==> src/rtl/seg_scan_decoder_if.sv <==
`default_nettype none
// +----------------------------------------------------------------------+
// | seg_scan_decoder_if                                                   |
// | Scanned display lines in, rebuilt time bus and status out.            |
// | Rev 1.0                                                               |
// +----------------------------------------------------------------------+
interface seg_scan_decoder_if;
  logic [7:0]  com;
  logic [6:0]  seg;
  logic        dot;
  logic [23:0] time_out;
  logic [5:0]  blank_mask;
  logic [5:0]  dot_mask;
  logic [5:0]  digit_err;
  logic        frame_valid;
  logic        stale;

  modport master (
    output com, seg, dot,
    input  time_out, blank_mask, dot_mask, digit_err, frame_valid, stale
  );

  modport slave (
    input  com, seg, dot,
    output time_out, blank_mask, dot_mask, digit_err, frame_valid, stale
  );
endinterface
`default_nettype wire

==> src/rtl/seg_scan_decoder.sv <==
`default_nettype none
// +----------------------------------------------------------------------+
// | seg_scan_decoder                                                      |
// | Debounces scanned 7-segment dwells and rebuilds the HH:MM:SS BCD bus. |
// | Rev 1.0                                                               |
// +----------------------------------------------------------------------+
module seg_scan_decoder #(
  parameter int SETTLE  = 4,
  parameter int TIMEOUT = 1000000
) (
  input  logic               clock,
  input  logic               reset,
  seg_scan_decoder_if.slave  bus
);

  localparam logic [7:0]  c_SETTLE     = 8'(SETTLE);
  localparam logic [7:0]  c_SETTLE_M1  = 8'(SETTLE - 1);
  localparam logic [23:0] c_TIMEOUT    = 24'(TIMEOUT);

  logic [7:0]       r_com_s;
  logic [6:0]       r_seg_s;
  logic             r_dot_s;
  logic [7:0]       r_dwell;
  logic             r_done;
  logic [23:0]      r_timer;
  logic [5:0]       r_seen;
  logic [5:0][3:0]  r_nib;
  logic [5:0]       r_blank_sh;
  logic [5:0]       r_err_sh;
  logic [5:0]       r_dot_sh;
  logic [23:0]      r_time;
  logic [5:0]       r_blank;
  logic [5:0]       r_dot;
  logic [5:0]       r_err;
  logic             r_fv;
  logic             r_stale;

  logic [5:0]       w_sel;
  logic             w_onehot;
  logic             w_same;
  logic             w_stable;
  logic             w_capture;
  logic             w_commit;
  logic [3:0]       w_nib;
  logic             w_blank;
  logic             w_err;
  logic [5:0][3:0]  w_nib_m;
  logic [5:0]       w_blank_m;
  logic [5:0]       w_err_m;
  logic [5:0]       w_dot_m;
  logic [23:0]      w_time;

  assign w_sel     = ~bus.com[5:0];
  assign w_onehot  = (w_sel != 6'd0) && ((w_sel & (w_sel - 6'd1)) == 6'd0);
  assign w_same    = ({bus.com, bus.seg, bus.dot} == {r_com_s, r_seg_s, r_dot_s});
  assign w_stable  = w_same && w_onehot;
  // Capture on the edge that would bring the dwell count up to SETTLE.
  assign w_capture = w_stable && !r_done && (r_dwell == c_SETTLE_M1);
  assign w_commit  = w_capture && ((r_seen | w_sel) == 6'h3F);

  always_comb begin
    w_nib   = 4'hF;
    w_blank = 1'b0;
    w_err   = 1'b0;
    case (bus.seg)
      7'b1111110: w_nib = 4'd0;
      7'b0110000: w_nib = 4'd1;
      7'b1101101: w_nib = 4'd2;
      7'b1111001: w_nib = 4'd3;
      7'b0110011: w_nib = 4'd4;
      7'b1011011: w_nib = 4'd5;
      7'b1011111: w_nib = 4'd6;
      7'b1110000: w_nib = 4'd7;
      7'b1111111: w_nib = 4'd8;
      7'b1111011: w_nib = 4'd9;
      7'b0000000: w_blank = 1'b1;
      default:    w_err = 1'b1;
    endcase
  end

  // Shadow contents with the current capture merged in, so a commit sees the sixth digit.
  generate
    for (genvar k = 0; k < 6; k++) begin : g_slot
      assign w_nib_m[k] = (w_capture && w_sel[k]) ? w_nib : r_nib[k];
      assign w_time[23 - 4*k -: 4] = w_nib_m[k];
    end
  endgenerate

  assign w_blank_m = w_capture ? ((r_blank_sh & ~w_sel) | (w_blank ? w_sel : 6'd0)) : r_blank_sh;
  assign w_err_m   = w_capture ? ((r_err_sh & ~w_sel) | (w_err ? w_sel : 6'd0)) : r_err_sh;
  assign w_dot_m   = w_capture ? ((r_dot_sh & ~w_sel) | (bus.dot ? w_sel : 6'd0)) : r_dot_sh;

  always_ff @(posedge clock or negedge reset) begin
    if (!reset) begin
      r_com_s    <= 8'd0;
      r_seg_s    <= 7'd0;
      r_dot_s    <= 1'b0;
      r_dwell    <= 8'd0;
      r_done     <= 1'b0;
      r_timer    <= 24'd0;
      r_seen     <= 6'd0;
      r_nib      <= '0;
      r_blank_sh <= 6'd0;
      r_err_sh   <= 6'd0;
      r_dot_sh   <= 6'd0;
      r_time     <= 24'hFFFFFF;
      r_blank    <= 6'd0;
      r_dot      <= 6'd0;
      r_err      <= 6'd0;
      r_fv       <= 1'b0;
      r_stale    <= 1'b1;
    end else begin
      r_com_s <= bus.com;
      r_seg_s <= bus.seg;
      r_dot_s <= bus.dot;

      if (!w_stable) begin
        r_dwell <= 8'd0;
        r_done  <= 1'b0;
      end else begin
        if (r_dwell != c_SETTLE) r_dwell <= r_dwell + 8'd1;
        if (w_capture) r_done <= 1'b1;
      end

      r_nib      <= w_nib_m;
      r_blank_sh <= w_blank_m;
      r_err_sh   <= w_err_m;
      r_dot_sh   <= w_dot_m;

      if (w_commit) r_seen <= 6'd0;
      else if (w_capture) r_seen <= r_seen | w_sel;

      r_fv <= w_commit;
      if (w_commit) begin
        r_time  <= w_time;
        r_blank <= w_blank_m;
        r_dot   <= w_dot_m;
        r_err   <= w_err_m;
      end

      // Commit beats timeout when both land on the same edge.
      if (w_commit) begin
        r_timer <= 24'd0;
        r_stale <= 1'b0;
      end else if (r_timer != c_TIMEOUT) begin
        r_timer <= r_timer + 24'd1;
        if ((r_timer + 24'd1) == c_TIMEOUT) r_stale <= 1'b1;
      end
    end
  end

  assign bus.time_out    = r_time;
  assign bus.blank_mask  = r_blank;
  assign bus.dot_mask    = r_dot;
  assign bus.digit_err   = r_err;
  assign bus.frame_valid = r_fv;
  assign bus.stale       = r_stale;

endmodule
`default_nettype wire

==> src/flat_wrapper.sv <==
// flat-port wrapper written by rule: the top's interface ports become plain ports
module seg_scan_decoder_flat 
#(
  parameter int SETTLE  = 4,
  parameter int TIMEOUT = 1000000
)
  (clock, reset, bus_com, bus_seg, bus_dot, bus_time_out, bus_blank_mask, bus_dot_mask, bus_digit_err, bus_frame_valid, bus_stale);
  seg_scan_decoder_if bus_i ();
  input  logic clock;
  input  logic reset;
  input wire logic [$bits(bus_i.com)-1:0] bus_com;
  input wire logic [$bits(bus_i.seg)-1:0] bus_seg;
  input wire logic [$bits(bus_i.dot)-1:0] bus_dot;
  output wire logic [$bits(bus_i.time_out)-1:0] bus_time_out;
  output wire logic [$bits(bus_i.blank_mask)-1:0] bus_blank_mask;
  output wire logic [$bits(bus_i.dot_mask)-1:0] bus_dot_mask;
  output wire logic [$bits(bus_i.digit_err)-1:0] bus_digit_err;
  output wire logic [$bits(bus_i.frame_valid)-1:0] bus_frame_valid;
  output wire logic [$bits(bus_i.stale)-1:0] bus_stale;
  assign bus_i.com = bus_com;
  assign bus_i.seg = bus_seg;
  assign bus_i.dot = bus_dot;
  assign bus_time_out = bus_i.time_out;
  assign bus_blank_mask = bus_i.blank_mask;
  assign bus_dot_mask = bus_i.dot_mask;
  assign bus_digit_err = bus_i.digit_err;
  assign bus_frame_valid = bus_i.frame_valid;
  assign bus_stale = bus_i.stale;
  seg_scan_decoder #(.SETTLE(SETTLE), .TIMEOUT(TIMEOUT)) u_core (.clock(clock), .reset(reset), .bus(bus_i));
endmodule
==> config.mk <==
export PLATFORM = ihp-sg13g2
export DESIGN_NAME = seg_scan_decoder_flat
export DESIGN_NICKNAME = d
export VERILOG_FILES = /design/src/rtl/seg_scan_decoder_if.sv /design/src/rtl/seg_scan_decoder.sv /design/src/flat_wrapper.sv
export SDC_FILE = /design/constraint.sdc
export NUM_CORES = 1
export LEC_CHECK = 0
export ABC_AREA = 1
export ABC_CLOCK_PERIOD_IN_PS = 1800
export BUFFER_PORTS_ARGS = -buffer_cell sg13g2_buf_1
export CORE_UTILIZATION = 58
export DETAILED_ROUTE_END_ITERATION = 7
export GPL_TIMING_DRIVEN = 0
export PLACE_DENSITY = 0.92
export SYNTH_ARGS = -nofsm -noshare
export SYNTH_HDL_FRONTEND = slang
export SYNTH_SLANG_ARGS = --single-unit
==> constraint.sdc <==
create_clock -name clock -period 1.8 [get_ports clock]
set_input_delay 0.18 -clock clock [delete_from_list [all_inputs] [get_ports clock]]
set_output_delay 0.18 -clock clock [all_outputs]
set_load 0.01 [all_outputs]
==> Word-level counts from Yosys, hierarchy flattened <==
Index checks and enable logic that the tools add are counted.
{ "totals": {"register_bits": 141, "output_inout_bits": 44, "input_bits": 18} }
{ "classes": {"addsub": 3, "reduce_logical": 20, "n_eq_ne": 18, "mux": 25, "bitwise": 10} }
{ "op_table": {"columns": ["op", "count"], "rows": [
  ["7-bit == test (second input constant)", 8],
  ["24-bit 2-to-1 mux", 2],
  ["6-bit 2-to-1 mux", 8],
  ["4-bit case mux with 10 select lines", 1],
  ["24-bit by 1-bit adder with 24-bit output (second input constant)", 1],
  ["6-bit bitwise AND", 4],
  ["24-bit by 20-bit == test with 1-bit output (second input constant)", 1],
  ["4-bit 2-to-1 mux", 6],
  ["24-bit by 20-bit != test with 1-bit output (second input constant)", 1],
  ["6-bit OR", 4],
  ["16-bit == test", 1],
  ["8-bit 2-to-1 mux", 2],
  ["7-bit by 6-bit == test with 1-bit output (second input constant)", 2],
  ["6-bit inverter", 2],
  ["1-bit logical AND", 11],
  ["11-bit OR reduction", 1],
  ["8-bit by 1-bit adder with 8-bit output (second input constant)", 1],
  ["8-bit by 2-bit == test with 1-bit output (second input constant)", 1],
  ["8-bit by 3-bit != test with 1-bit output (second input constant)", 1],
  ["7-bit zero test", 1],
  ["6-bit == test (second input constant)", 1],
  ["6-bit zero test", 1],
  ["1-bit 2-to-1 mux", 6],
  ["2-bit nonzero test", 3],
  ["other kinds (5)", 6]
]} }

==> Logic depth before layout (Yosys ltp) <==
Gate-level depths: netlist of run 1.
{ "logic_depth": {"depth_word": 11, "depth_mapped": 16, "depth_no_buf": 15} }

==> Worst setup path after synthesis of run 1 <==
Ideal clock, no wire load.
{ "synth_timing": {"path_type": "in2reg", "start": "input bus_com[3]", "end": "register u_core.r_dot[0] (netlist: u_core.bus.dot_mask[0])", "t_arrival_ns": 1.381, "path_buffers": 3, "stages": 12, "required_time_ns": 1.678, "setup_slack_ns": 0.297, "path_cell_list": "buf_4 -> inv_2 -> nor3_2 -> nand3_1 -> nand2_2 -> nand3_1 -> nor2_2 -> nand3_1 -> buf_4 -> inv_4 -> buf_1 -> mux2_1"} }
{ "synth_via": {"elab_chain_cells": 9} }
{ "synth_lines": {"columns": ["element", "line_no", "text"], "rows": [
  ["from (decl)", "flat_wrapper.sv:11", "input wire logic [$bits(bus_i.com)-1:0] bus_com;"],
  ["6-bit inverter", "seg_scan_decoder.sv:53", "assign w_sel = ~bus.com[5:0];"],
  ["6-bit by 1-bit subtractor with 6-bit output", "seg_scan_decoder.sv:54", "assign w_onehot = (w_sel != 6'd0) && ((w_sel & (w_sel - 6'd1)) == 6'd0);"],
  ["6-bit bitwise AND", "seg_scan_decoder.sv:54", null],
  ["6-bit zero test", "seg_scan_decoder.sv:54", null],
  ["1-bit logical AND", "seg_scan_decoder.sv:54", null],
  ["1-bit logical AND", "seg_scan_decoder.sv:56", "assign w_stable = w_same && w_onehot;"],
  ["1-bit logical AND (2 in series)", "seg_scan_decoder.sv:58", "assign w_capture = w_stable && !r_done && (r_dwell == c_SETTLE_M1);"],
  ["6-bit 2-to-1 mux or 1-bit logical AND (tied branches)", "seg_scan_decoder.sv:91, seg_scan_decoder.sv:59", null],
  ["to (signal assigned)", "seg_scan_decoder.sv:137", "r_dot <= w_dot_m;"],
  ["to (decl)", "seg_scan_decoder.sv:33", "logic [5:0] r_dot;"]
]} }
Several ways; a longest one is shown, not always the timed one.
A chain may end at the register's enable or synchronous reset.

==> Worst setup path in the final report of run 1 <==
{ "layout_timing": {"start": "register u_core.r_timer[0]", "end": "register u_core.r_stale (netlist: u_core.bus.stale)"} }
{ "layout_via": {"elab_chain_cells": 4} }
{ "layout_lines": {"columns": ["element", "line_no", "text"], "rows": [
  ["from (decl)", "seg_scan_decoder.sv:25", "logic [23:0] r_timer;"],
  ["from (signal assigned)", "seg_scan_decoder.sv:146", "r_timer <= r_timer + 24'd1;"],
  ["24-bit by 1-bit adder with 24-bit output", "seg_scan_decoder.sv:147", "if ((r_timer + 24'd1) == c_TIMEOUT) r_stale <= 1'b1;"],
  ["24-bit by 20-bit == test with 1-bit output", "seg_scan_decoder.sv:147", null],
  ["2-bit nonzero test (no source line)", null, null],
  ["2-bit AND reduction (no source line) *", null, null],
  ["to (signal assigned)", "seg_scan_decoder.sv:111", "r_stale <= 1'b1;"],
  ["to (signal assigned)", "seg_scan_decoder.sv:144", "r_stale <= 1'b0;"],
  ["to (signal assigned)", "seg_scan_decoder.sv:147", null],
  ["to (decl)", "seg_scan_decoder.sv:36", "logic r_stale;"]
]} }
Every way passes the cells marked *; elsewhere a longest branch is shown, timed or not.

==> results of run 1 <==
## worst paths after layout
check                                       start                 endpoint  slack, ns  cells past startpoint
worst min-delay path                   bus_com[4]         u_core.r_nib[16]       0.18                      4
min in group asynchronous                   reset          u_core.r_nib[9]       0.37                      3
worst max register to register  u_core.r_timer[0]         u_core.bus.stale      -0.07                     14
worst min register to register  u_core.r_dwell[0]        u_core.r_dwell[0]       0.27                      1
worst max-delay path            u_core.r_timer[0]         u_core.bus.stale      -0.07                     14
max in group asynchronous                   reset  u_core.bus.time_out[19]       0.67                      6
## cell families (layout without fill, tap and decap cells)
group,count (synthesis),after routing,share of synthesized area (%)
muxes,18,18,2.804
buffers and inverters,118,350,6.714
AOI/OAI and AO/OA,79,79,6.414
DFF,141,141,59.30
and+or+nand+nor,325,325,22.90
xor gates and xnor gates,15,15,1.869
## report_power, final
part,internal [uW],total (uW),switching [uW]
Combinational,67.8,205,137
Sequential,4210,4220,8.62
Clock,2650,3860,1210
## stage by stage
step	TNS, ns	cell area, um^2	setup slack [ns]	util, %	std cells
2_1_floorplan	0	11650	0.2967	-	696
3_3_place_gp	-256.55	12090	-1.841	61.26	757
3_5_place_dp	-36.67	12400	-0.6324	62.81	799
4_1_cts	0	14500	0.0006852	73.45	898
5_1_grt	-3.410	15090	-0.1970	76.46	928
6_report	-0.2069	15090	-0.06952	76.46	928
## registers in the layout, summed over array words and instances (netlist names), 6 cells and up
name / flops
u_core.bus.time_out: 24
u_core.r_nib: 24
u_core.r_timer: 24
u_core.r_com_s: 8
u_core.r_dwell: 8
u_core.r_seg_s: 7
u_core.bus.blank_mask: 6
u_core.bus.digit_err: 6
u_core.bus.dot_mask: 6
u_core.r_blank_sh: 6
u_core.r_dot_sh: 6
u_core.r_err_sh: 6
u_core.r_seen: 6
## layout make-up
class,instances,area (um^2),share of cell area (%)
inverter,94,533.4,3.535
sequential,141,6916,45.83
clock buffer,49,1504,9.968
multi-input combinational,437,4075,27.00
clock inverter,13,70.76,0.4689
buffer,24,312.1,2.068
timing repair buffer,170,1678,11.12
## cells in the final DEF (no fill, tap or decap), types with 2 or more instances in the layout
cell             n
a21o_1           2
a21oi_1         12
a22oi_1         10
and2_1           3
and3_1           7
and4_1           2
buf_1          140
buf_16          20
buf_2           13
buf_4            9
buf_8           45
dfrbpq_1       136
dfrbpq_2         5
dlygate4sd3_1   16
inv_1           99
inv_2            6
inv_4            2
mux2_1          18
nand2_1        146
nand2_2         24
nand2b_1         6
nand3_1         28
nand4_1         14
nor2_1          49
nor2_2          10
nor2b_1          5
nor3_1          18
nor3_2           3
nor4_1           5
nor4_2           2
o21ai_1         54
xnor2_1          6
xor2_1           9
## worst max-delay path, delay by kind of cell (launching register included)
family	cells	cell delay, ns
buf+inv	1	0.14
compound gates	1	0.09
simple gates	12	1.30
flops	1	0.22
## repair_timing
item | 4_1_cts | 5_1_grt
resized for setup | 30 | 59
endpoints found under the setup margin | 90 | 93
setup buffers | 23 | 34
endpoints found under the hold margin | 16 | 0
gates cloned | 0 | 0
pin swaps | 16 | 24
hold buffers | 16 | 0
## per-layer routing
| layer | GRT usage, % | vias up | part of all wire, % |
|---|---|---|---|
| Metal5 | 0 | - | 0.41 |
| Metal1 | - | 2815 | - |
| Metal3 | 16.05 | 542 | 37 |
| Metal4 | 1.366 | 25 | 13 |
| Metal2 | 30.29 | 3052 | 50 |
==> flow_summary.toml, run 1 <==
[status]
status = "finished, violations left"
violations = "fanout limit, setup timing"

[timing]
setup_viol = 8
grt_setup_unrepaired = "yes"
drv_fanout = 1
skew_ns = 0.01531
hold_slack_ns = 0.1791
period_needed_ns = 1.870
fmax_ghz = 0.5349
relSlewSlack_pct = 83.90
post-route-period-util_pct = 103.9
finalHoldViolations = 0
drv_slew = 0
setup_slack_ns = -0.06952
tightestPinTransition_ns = 0.4038

[routing]
antenna_left = 0
drtPass1Iterations = 5
drtIter0Drc = 789
wl_metal3_um = 11510
detail_route.wl_per_cell_um = 33.61
wl_metal2_um = 15560
wirelength_um = 31190
via_per_inst = 6.933
dr_wl_metal4_um = 3987
drc = 0
vias = 6434

[global_routing]
track_usage_pct = 11.48
grt_pass1_wl_um = 40630
grt_max_degree = 17
antenna_found_initial = 0
gr-total-overflow = 0
grt_pass1_vias = 5814

[critical_path]
critPathKind = "reg2reg"
crit_fanout = 5
crit_chain = "nand2_1, nor2_2, nand3_1, nor3_2, buf_2, a21oi_1, nor2_1, nand2_1, nor2b_1, nand2_1, nor2_2, nand3_1, nand2_1, nand2_1"
cp.required_ns = 2.05
crit_slowest_cell = "dfrbpq_1"
timing.critical_path.mode_cell = "nand2_1"
arrival_ns = 2.12
cpPeakStageDelay_ns = 0.22
critPathLaunchType = "flip-flop"
end_kind = "flip-flop"

[min_path]
holdCritPathClass = "in2reg"

[synth]
ys_seq_area_share_pct = 59.30
yosysTopAreaCellShare_pct = 59.30
syn_area_per_cell_um2 = 16.74
syn_nets = 714
yosysWarnings = 1
synth_commonest_cells = "nand2_1, dfrbpq_1, inv_1, nor2_1, o21ai_1"
synth_area_um2 = 11650
synthCells = 696
synth_area_leaders = "dfrbpq_1, nand2_1, inv_1"
synth-seq-cells = 141
post-synth-top-count-cell = "nand2_1"
synth_top_area_cell = "dfrbpq_1"
ys.flop_type = "dfrbpq_1"
synth_cell_types = 32

[finish]
drive_above_1_share_pct = 15.19
area_growth_pct = 29.55
final_nets = 935
nFillCells = 689
num_antenna_cells = 0

[clocking]
cts_tree = "built"
clk_pin_slew_ns = 0.03
htreeDepth = 5
clk_path_buf_depth = 3
numCtsBuffers = 49
cts.sink_count = 141
root_buffer = "buf_8"
clk_latency_ns = 0.38

[die]
num_io_pins = 62
num_rows = 37
core-area_um2 = 19740
die_w_um = 176.7
n_tap_cell = 0
dieArea_um2 = 31230
die_y_um = 176.7
initial_core_util_pct = 59.02

[power]
power_leakage_uw = 0.4353
pwr_density_cell_nw_per_um2 = 549.0
peakVddDrop_uv = 9526
power_uw = 8285

[place]
dpl.hpwl_um = 16480
port_buffers = 61
gp_congestion = 0.4957

[job]
maxCapViolations = 0
Power figures use the tool's default switching activity.
==> run 2: changes to the inputs <==
Settings changed: ABC_CLOCK_PERIOD_IN_PS 1800 to unset, SETUP_SLACK_MARGIN set to 0.5.
==> run 2 against run 1 <==
Clock skew shrank 0.0011 ns. The run still ends with fanout limit, setup timing unresolved. Fmax is 22% lower. Critical path type is now in2reg. Sequential power hardly changed. Highest routed layer unchanged. Wire length is 43% higher. Combinational power up 13%. Power grew 2.0%.
==> flow_summary.toml, run 2 (same netlist as run 1, synthesis figures left out) <==
[global_routing]
antenna_found_initial = 0
grt_pass1_wl_um = 56970
grt_max_degree = 17
grt_pass1_vias = 7074
track_usage_pct = 16.96
gr-total-overflow = 0

[finish]
num_antenna_cells = 0
fin_area_um2 = 17400
drive_above_1_share_pct = 28.31
final_nets = 1028
layout_commonest_cell = "buf_1"
final_cell_mix = "buf_1, dfrbpq_1, nand2_1, inv_1, buf_8"
area_growth_pct = 49.36

[critical_path]
critPathBufInv = 12
crit_fanout = 6
timing.critical_path.mode_cell = "buf_1"
reg2reg_to = "u_core.bus.stale"
arrival_ns = 2.64
crit_slowest_cell = "buf_1"
crit_family = "simple AND/OR/NAND/NOR gates"
r2r_slack_ns = -0.57
cp.required_ns = 2.05
cpPeakStageDelay_ns = 0.20
end_kind = "flip-flop"
ff2ff_path_depth = 23
worst_r2r_startpoint = "u_core.r_seg_s[0]"
critPathLaunchType = "input port"
crit_chain = "buf_1, inv_2, nor3_2, nand2_1, nand2_1, nand3_1, nor2_2, buf_2, buf_1, nand3_1, buf_1, buf_1, buf_1, buf_1, buf_1, buf_1, buf_1, buf_2, nand2_2, nor2b_2, nor2_2, nand3_1, nand2_1, nand2_2"
critPathKind = "in2reg"

[routing]
wl_metal3_um = 16340
via_per_inst = 7.618
drtPass1Iterations = 5
top_layer = "Metal5"
antenna_left = 0
drc = 0
vias = 7778
dr_wl_metal4_um = 9325
detail_route.wl_per_cell_um = 43.72
wirelength_um = 44640
drtIter0Drc = 1214
wl_metal2_um = 18670

[min_path]
holdCritPathClass = "in2reg"
min-delay-start = "bus_com[1]"
min_path_cells = 1
min_to = "u_core.r_com_s[1]"

[timing]
finalHoldViolations = 0
period_needed_ns = 2.395
skew_ns = 0.01418
grt_setup_unrepaired = "yes"
finalSetupTns_ns = -27.57
drv_slew = 0
setup_slack_ns = -0.5951
fmax_ghz = 0.4175
drv_fanout = 1
setup_viol = 111
relSlewSlack_pct = 79.50
post-route-period-util_pct = 133.1
hold_slack_ns = 0.02209
tightestPinTransition_ns = 0.5140

[clocking]
clk_pin_slew_ns = 0.03
numCtsBuffers = 49
root_buffer = "buf_8"
cts.sink_count = 141
clk_path_buf_depth = 3
clk_latency_ns = 0.38
cts_tree = "built"
htreeDepth = 5

[power]
power_uw = 8447
pwr_density_cell_nw_per_um2 = 485.5
power_leakage_uw = 0.3659
peakVddDrop_uv = 7854

[status]
status = "finished, violations left"
violations = "fanout limit, setup timing"

[die]
core-area_um2 = 19740
n_tap_cell = 0
num_rows = 37
die_y_um = 176.7
dieArea_um2 = 31230
die_w_um = 176.7
initial_core_util_pct = 59.02
num_io_pins = 62

[place]
gp_congestion = 0.4850
pre_cts_ws_ns = -0.6986
port_buffers = 61
dpl.hpwl_um = 16580
place_area_um2 = 12500

[job]
maxCapViolations = 0
==> run 2: cell count changes in the layout (fill, tap and decap cells not counted), moves of 6 or more <==
| cell | previous run | this run |
|---|---|---|
| inv_1 | 99 | 93 |
| dfrbpq_1 | 136 | 127 |
| dfrbpq_2 | 5 | 14 |
| nor2_2 | 10 | 27 |
| nand2_1 | 146 | 107 |
| buf_1 | 140 | 173 |
| buf_4 | 9 | 3 |
| buf_16 | 20 | 44 |
| nor3_2 | 3 | 11 |
| buf_8 | 45 | 69 |
| buf_2 | 13 | 33 |
| nor3_1 | 18 | 10 |
| nor2_1 | 49 | 32 |
| nand2_2 | 24 | 63 |
==> run 2: power breakdown <==
| group | switching, uW | internal, uW |
|---|---|---|
| sequential | 10.2 | 4210 |
| clock | 1340 | 2660 |
| combinational | 160 | 70.6 |
==> run 2: worst max-delay path by stage <==
| stage | end | from | depth (start not counted) | slack (ns) |
|---|---|---|---|---|
| after floorplan | u_core.bus.blank_mask[0] | bus_com[0] | 13 | 0.35 |
| after global placement | u_core.r_dwell[1] | reset | 1 | -1.83 |
| after detailed placement | u_core.bus.dot_mask[4] | bus_com[2] | 15 | -0.70 |
| after CTS | u_core.r_dwell[6] | u_core.r_seg_s[4] | 26 | -0.07 |
| after global routing | u_core.bus.stale | u_core.r_com_s[3] | 25 | -0.59 |
| final | u_core.bus.stale | bus_com[2] | 24 | -0.60 |
==> run 2: final cells by class <==
class                   count  area, um^2
flip-flops and latches    141        6933
multi-input cells         437        4378
repair buffers            263        3409
fillers                   436        2339
clock buffers              49        1504
inverters                  94       566.1
plain buffers              24       537.1
clock inverters            13       70.76
==> run 2: stage by stage <==
step | utilization [%] | cells
floorplan | - | 696
global placement | 61.79 | 757
detailed placement | 63.34 | 799
CTS | 84.81 | 985
global route | 88.15 | 1021
finish | 88.15 | 1021
==> run 2: timing repair <==
| item | CTS | global route |
|---|---|---|
| setup buffers | 110 | 36 |
| hold buffers | 14 | 0 |
| pin swaps | 64 | 52 |
| endpoints found under the setup margin | 116 | 125 |
| cloned | 0 | 0 |
| hold endpoints to repair | 15 | 0 |
| gates resized for setup | 216 | 89 |
==> run 2: metal layers <==
layer	global-route usage (%)	vias up
Metal1	-	2989
Metal2	42.12	3709
Metal3	22.47	1005
Metal4	6.177	75
Metal5	0.06836	-
